## src/rtl/cache_refill_ctrl.sv

```systemverilog
`default_nettype none
// ============================================================================
// cache_refill_ctrl: writes a dirty victim line back to memory, then refills
// the missed line, 16 beats each way. Revision: 1.0
// ============================================================================
module cache_refill_ctrl #(
  parameter  int LINE_BYTES = 64,
  parameter  int MEM_WIDTH  = 32,
  localparam int LINE_BITS  = LINE_BYTES * 8,
  localparam int BEATS      = LINE_BITS / MEM_WIDTH
) (
  input  logic                 clk,
  input  logic                 rst,
  input  logic                 req_valid,
  output logic                 req_ready,
  input  logic [31:0]          req_addr,
  input  logic                 req_wb,
  input  logic [31:0]          wb_addr,
  input  logic [LINE_BITS-1:0] wb_data,
  output logic                 mem_req,
  output logic                 mem_we,
  output logic [31:0]          mem_addr,
  output logic [MEM_WIDTH-1:0] mem_wdata,
  input  logic                 mem_gnt,
  input  logic                 mem_rvalid,
  input  logic [MEM_WIDTH-1:0] mem_rdata,
  output logic                 fill_valid,
  output logic [31:0]          fill_addr,
  output logic [LINE_BITS-1:0] fill_data,
  input  logic                 fill_ready,
  output logic                 busy
);

  localparam int             CW         = $clog2(BEATS) + 1;
  localparam logic [CW-1:0]  FULL_CNT   = CW'(BEATS);
  localparam logic [CW-1:0]  LAST_CNT   = CW'(BEATS - 1);
  localparam logic [31:0]    BEAT_BYTES = 32'(MEM_WIDTH / 8);
  localparam logic [31:0]    LINE_MASK  = ~(32'(LINE_BYTES) - 32'd1);

  typedef enum logic [1:0] {
    IDLE = 2'd0,
    WB   = 2'd1,
    RD   = 2'd2,
    FILL = 2'd3
  } state_t;

  state_t               r_state;
  state_t               w_next;
  logic [31:0]          r_rd_base;
  logic [31:0]          r_wb_base;
  logic [LINE_BITS-1:0] r_wb_data;
  logic [LINE_BITS-1:0] r_line;
  logic [CW-1:0]        r_wb_cnt;
  logic [CW-1:0]        r_iss_cnt;
  logic [CW-1:0]        r_rcv_cnt;

  logic w_accept;
  logic w_wr_gnt;
  logic w_iss_open;
  logic w_rd_gnt;
  logic w_rcv;

  assign w_accept   = (r_state == IDLE) && req_valid;
  assign w_wr_gnt   = (r_state == WB) && mem_gnt;
  assign w_iss_open = (r_state == RD) && (r_iss_cnt != FULL_CNT);
  assign w_rd_gnt   = w_iss_open && mem_gnt;
  // Responses outside RD, or beyond the last beat, never touch the line.
  assign w_rcv      = (r_state == RD) && (r_rcv_cnt != FULL_CNT) && mem_rvalid;

  always_ff @(posedge clk) begin
    if (!rst) begin
      r_state <= IDLE;
    end else begin
      r_state <= w_next;
    end
  end

  always_comb begin
    w_next     = r_state;
    req_ready  = 1'b0;
    busy       = 1'b1;
    mem_req    = 1'b0;
    mem_we     = 1'b0;
    mem_addr   = '0;
    mem_wdata  = '0;
    fill_valid = 1'b0;
    fill_addr  = '0;
    fill_data  = '0;
    case (r_state)
      IDLE: begin
        req_ready = 1'b1;
        busy      = 1'b0;
        if (req_valid) begin
          w_next = req_wb ? WB : RD;
        end
      end
      WB: begin
        mem_req   = 1'b1;
        mem_we    = 1'b1;
        mem_addr  = r_wb_base + 32'(r_wb_cnt) * BEAT_BYTES;
        mem_wdata = r_wb_data[r_wb_cnt[CW-2:0]*MEM_WIDTH +: MEM_WIDTH];
        if (mem_gnt && (r_wb_cnt == LAST_CNT)) begin
          w_next = RD;
        end
      end
      RD: begin
        mem_req = w_iss_open;
        if (w_iss_open) begin
          mem_addr = r_rd_base + 32'(r_iss_cnt) * BEAT_BYTES;
        end
        if (w_rcv && (r_rcv_cnt == LAST_CNT)) begin
          w_next = FILL;
        end
      end
      FILL: begin
        fill_valid = 1'b1;
        fill_addr  = r_rd_base;
        fill_data  = r_line;
        if (fill_ready) begin
          w_next = IDLE;
        end
      end
      default: w_next = IDLE;
    endcase
  end

  always_ff @(posedge clk) begin
    if (!rst) begin
      r_rd_base <= '0;
      r_wb_base <= '0;
      r_wb_data <= '0;
      r_line    <= '0;
      r_wb_cnt  <= '0;
      r_iss_cnt <= '0;
      r_rcv_cnt <= '0;
    end else begin
      if (w_accept) begin
        r_rd_base <= req_addr & LINE_MASK;
        r_wb_base <= wb_addr & LINE_MASK;
        r_wb_data <= wb_data;
        r_wb_cnt  <= '0;
        r_iss_cnt <= '0;
        r_rcv_cnt <= '0;
      end
      if (w_wr_gnt) begin
        r_wb_cnt <= r_wb_cnt + 1'b1;
      end
      if (w_rd_gnt) begin
        r_iss_cnt <= r_iss_cnt + 1'b1;
      end
      if (w_rcv) begin
        r_line[r_rcv_cnt[CW-2:0]*MEM_WIDTH +: MEM_WIDTH] <= mem_rdata;
        r_rcv_cnt <= r_rcv_cnt + 1'b1;
      end
    end
  end

endmodule
`default_nettype wire

```

## config.mk

```make
export PLATFORM = ihp-sg13g2
export DESIGN_NAME = cache_refill_ctrl
export DESIGN_NICKNAME = d
export VERILOG_FILES = /design/src/rtl/cache_refill_ctrl.sv
export SDC_FILE = /design/constraint.sdc
export NUM_CORES = 2
export LEC_CHECK = 0
export ABC_AREA = 1
export BUFFER_PORTS_ARGS = -buffer_cell sg13g2_buf_1
export CAP_MARGIN = 20
export CORE_ASPECT_RATIO = 0.8
export CORE_MARGIN = 22
export CORE_UTILIZATION = 55
export CTS_CLUSTER_DIAMETER = 100
export DETAILED_ROUTE_END_ITERATION = 10
export GPL_TIMING_DRIVEN = 0
export PLACE_DENSITY = 0.79
export SLEW_MARGIN = 20
export SYNTH_ARGS = -nofsm -noshare
export SYNTH_HDL_FRONTEND = slang
export SYNTH_SLANG_ARGS = --single-unit
```

## constraint.sdc

```tcl
create_clock -name clk -period 2.4 [get_ports clk]
set_clock_uncertainty 0.2 [all_clocks]
set_input_delay 0.12 -clock clk [delete_from_list [all_inputs] [get_ports clk]]
set_output_delay 0.12 -clock clk [all_outputs]
set_load 0.005 [all_outputs]
```

==> results by group <==
Outcome
  • Status: complete, but fails checks
  • Failing checks: max-fanout violations, negative setup slack

Setup path
  • Worst Path Required: 2.08 ns
  • Crit path launch: r_wb_cnt[4]$_SDFFE_PN0P_
  • Crit. End Element: output pin
  • Critical Path AT: 2.41 ns
  • Critical Path Fanout Max: 4
  • Crit-path slowest cell: o21ai_1
  • Reg2Reg Depth: 9
  • Reg2reg start: r_state[1]$_SDFFE_PN0P_
  • Critical-path cell list: nand2_2 > nor3_2 > nand4_1 > buf_2 > nor3_2 > nand3_1 > nor3_2 > nand3_1 > nor3_2 > xnor2_1 > o21ai_1 > buf_1
  • Largest stage delay, worst path: 0.23 ns
  • Critical Path Most Common Cell: nor3_2
  • CP Class: reg -> out
  • Setup crit start kind: register

Die
  • Chip Width: 514 µm
  • Die footprint: 216,000 µm²
  • Die H: 420 µm
  • Top Ports: 1,228
  • Cell Rows: 99
  • Core footprint: 176,000 µm²
  • N_taps: 0
  • Starting Density: 0.553

Placed design
  • Inst Count DP: 9,160
  • Placement Setup Slack: -0.721 ns
  • Post-DP Area: 117,000 µm²
  • Port-buffer cells: 1,175
  • DP Wirelength: 316,000 µm
  • RePlAce Congestion: 0.688

STA
  • Min Tclk post-route: 2.73 ns
  • F_max: 367 MHz
  • Crit share post-route: 1.14
  • Relative slew slack: 0.724
  • RSZ-0062 raised after global routing: true
  • Finish-stage setup viols: 23
  • Slew Limit Fails: 0
  • Final hold vios: 0
  • Worst setup margin: -0.326 ns
  • Least-Margin Pin Slew: 0.691 ns
  • Max-fanout violation count: 1

Power
  • Leakage: 3390 nW
  • P_sw: 16.5 mW
  • Logic pwr share: 0.203
  • Seq pwr share: 0.492
  • Worst IR Drop VDD: 10.8 mV
  • Power Density: 421 nW/µm²
  • Sw Ratio: 0.274
  • Clock Power Share: 0.305
  • Cell-internal power: 43.8 mW

Logic synthesis
  • Syn Inst Count: 6,406
  • Mux cell area share after synthesis: 0
  • Post-synthesis sequential area ratio: 0.550
  • Mean Syn Cell Area: 15.2 µm²
  • Compound-cell area share of the yosys netlist: 0.237
  • Prevailing post-synth register cell: dfrbpq_1
  • Synth cell types: 32
  • Most frequent cell after synthesis: a21oi_1
  • Top cells by area, synth: dfrbpq_1 55%, a21oi_1 12%, o21ai_1 11%
  • Synth top area share: 0.550
  • Post-synthesis share of cell area spent on xor and xnor gates: 0.000746
  • Simple-gate area share of the yosys netlist: 0.114
  • #FFs+latches synth: 1,093
  • Synth top cells by count: 1,301 x a21oi_1, 1,131 x o21ai_1, 1,093 x dfrbpq_1
  • YS warnings: 1
  • Synth Cell Area: 97,300 µm²
  • Synth area leader: dfrbpq_1
  • Main combinational cell family by area after synthesis: compound AO/OA/AOI/OAI gates

Detailed routing
  • Router iterations before antenna repair: 6
  • Post-route DRC: 0
  • Drt wl/cell: 47.3 µm
  • DR iter-0 viols: 11,700
  • Antenna-violating nets left: 0
  • Detailed Route WL: 486,000 µm
  • Routed via count: 73,000
  • Routed vias/inst: 7.10

Global routing
  • Initial antenna violation count: 11
  • Metal4 global-route usage: 0.101
  • Maximum number of pins on one net before global-route repair: 17
  • Vias in the first global route: 65,900
  • Remaining global-route overflow: 0
  • First-pass GRT wire length: 638,000 µm
  • Gr usage total: 0.273
  • GRT Metal3 Usage: 0.415
  • Metal2 Usage GRT: 0.570
  • Gr busiest metal: Metal2

Clocking
  • CTS Buf Count: 186
  • CTS Root Cell: buf_16
  • Maximum buffer depth of the clock tree: 4
  • Clock slew seen by the registers of the worst setup and hold paths: 0.03 ns
  • CTS tree: built
  • Clock Sinks: 1,093
  • Worst skew pair latency: 0.42 ns
  • # H-tree levels: 5

Cells and area
  • NumNets Final: 10,900
  • Ratio of cells with drive above 1 in the final layout: 0.0665
  • Fin area: 143,000 µm²
  • # fillers: 5,903
  • Post-route insts no fill: 10,300
  • Area Overhead vs Synth: 47.2%

Flow run
  • Max cap viols: 0

Worst hold path
  • Hold depth: 4
  • Hold Startpoint: wb_data[152]
  • Hold WC Path Type: in -> reg
-- flip-flops by register name, indices dropped and copies added (netlist names) --
register	cells
r_wb_base	26
r_line	512
r_rcv_cnt	5
r_wb_data	512
r_iss_cnt	5
r_wb_cnt	5
r_rd_base	26
r_state	2
-- per-layer routing --
| layer | vias to the layer above | wire length (µm) | part of all wire |
|---|---|---|---|
| Metal1 | 28700 | - | - |
| Metal2 | 33400 | 176000 | 0.36 |
| Metal3 | 9467 | 197000 | 0.41 |
| Metal4 | 1448 | 92500 | 0.19 |
| Metal5 | - | 20700 | 0.043 |
-- per-stage QoR --
step	util	hold WS, ns	total power [mW]	setup TNS, ns
6_report	0.814	0.0828	60.3	-3.83
5_1_grt	0.814	0.00478	60.6	-6.12
4_1_cts	0.805	0.000687	57.0	-3.05
3_5_place_dp	0.667	0.0804	38.4	-120.12
3_3_place_gp	0.647	0.0793	37.3	-2.78
2_1_floorplan	-	0.00615	33.9	0
-- critical path, delay by kind of cell (launching register included) --
family	cells	cell delay, ns
flops	1	0.20
buf+inv	2	0.27
xor+xnor	1	0.11
simple gates	8	1.19
compound gates	1	0.23
-- power groups by stage --
stage	logic, mW	clock network, mW	registers [mW]
after floorplan	4.77	0	29.1
after global placement	7.97	0	29.4
after detailed placement	8.95	0	29.4
after CTS	10.1	17.6	29.3
after global routing	12.3	18.6	29.7
final	12.2	18.4	29.7
-- area by class of cell --
class	count	area, µm²	share of cell area
Antenna cell	9	49.0	0.000342
Buffer	603	5610	0.0392
Clock buffer	195	8850	0.0618
Clock inverter	2	12.7	0.0000887
Inverter	837	4620	0.0322
Multi-Input combinational cell	3863	34600	0.242
Sequential cell	1093	53600	0.374
Tie cell	1101	7990	0.0558
Timing Repair Buffer	2585	27900	0.195
-- cells in the final DEF, fill, tap and decap left out, types with 5 or more instances in the layout --
cell	n
a21oi_1	1261
a21oi_2	40
a22oi_1	87
antennanp	9
buf_1	1997
buf_16	220
buf_2	199
buf_4	71
buf_8	61
dfrbpq_1	1087
dfrbpq_2	6
dlygate4sd3_1	835
inv_1	814
inv_2	20
inv_4	5
nand2_1	276
nand2_2	28
nand3_1	246
nand4_1	11
nor2_1	333
nor2_2	16
nor2b_1	375
nor3_1	18
nor3_2	15
o21ai_1	1131
tiehi	1093
tielo	8
-- worst paths after layout --
check	to	slack, ns
setup / recovery	mem_addr[26]	-0.33
hold / removal	r_wb_data[152]$_SDFFE_PN0P_	0.08
setup reg to reg	r_wb_data[258]$_SDFFE_PN0P_	0
hold reg to reg	r_line[494]$_SDFFE_PN0P_	0.09
-- cell families after synthesis --
kind of cell | after synthesis
AOI/OAI and AO/OA | 2526
buffers and inverters | 1448
and+or+nand+nor | 1332
DFF | 1093
xor gates and xnor gates | 5
other | 2
-- what timing repair did --
item                                    CTS  global route
endpoints found under the setup margin  743           718
gates cloned                              0             0
setup buffers                            83            42
pin swaps                                55            79
resized for setup                       312           257
hold endpoints to repair                695             0
hold buffers                            835             0
(Power assumes the default switching activity.)
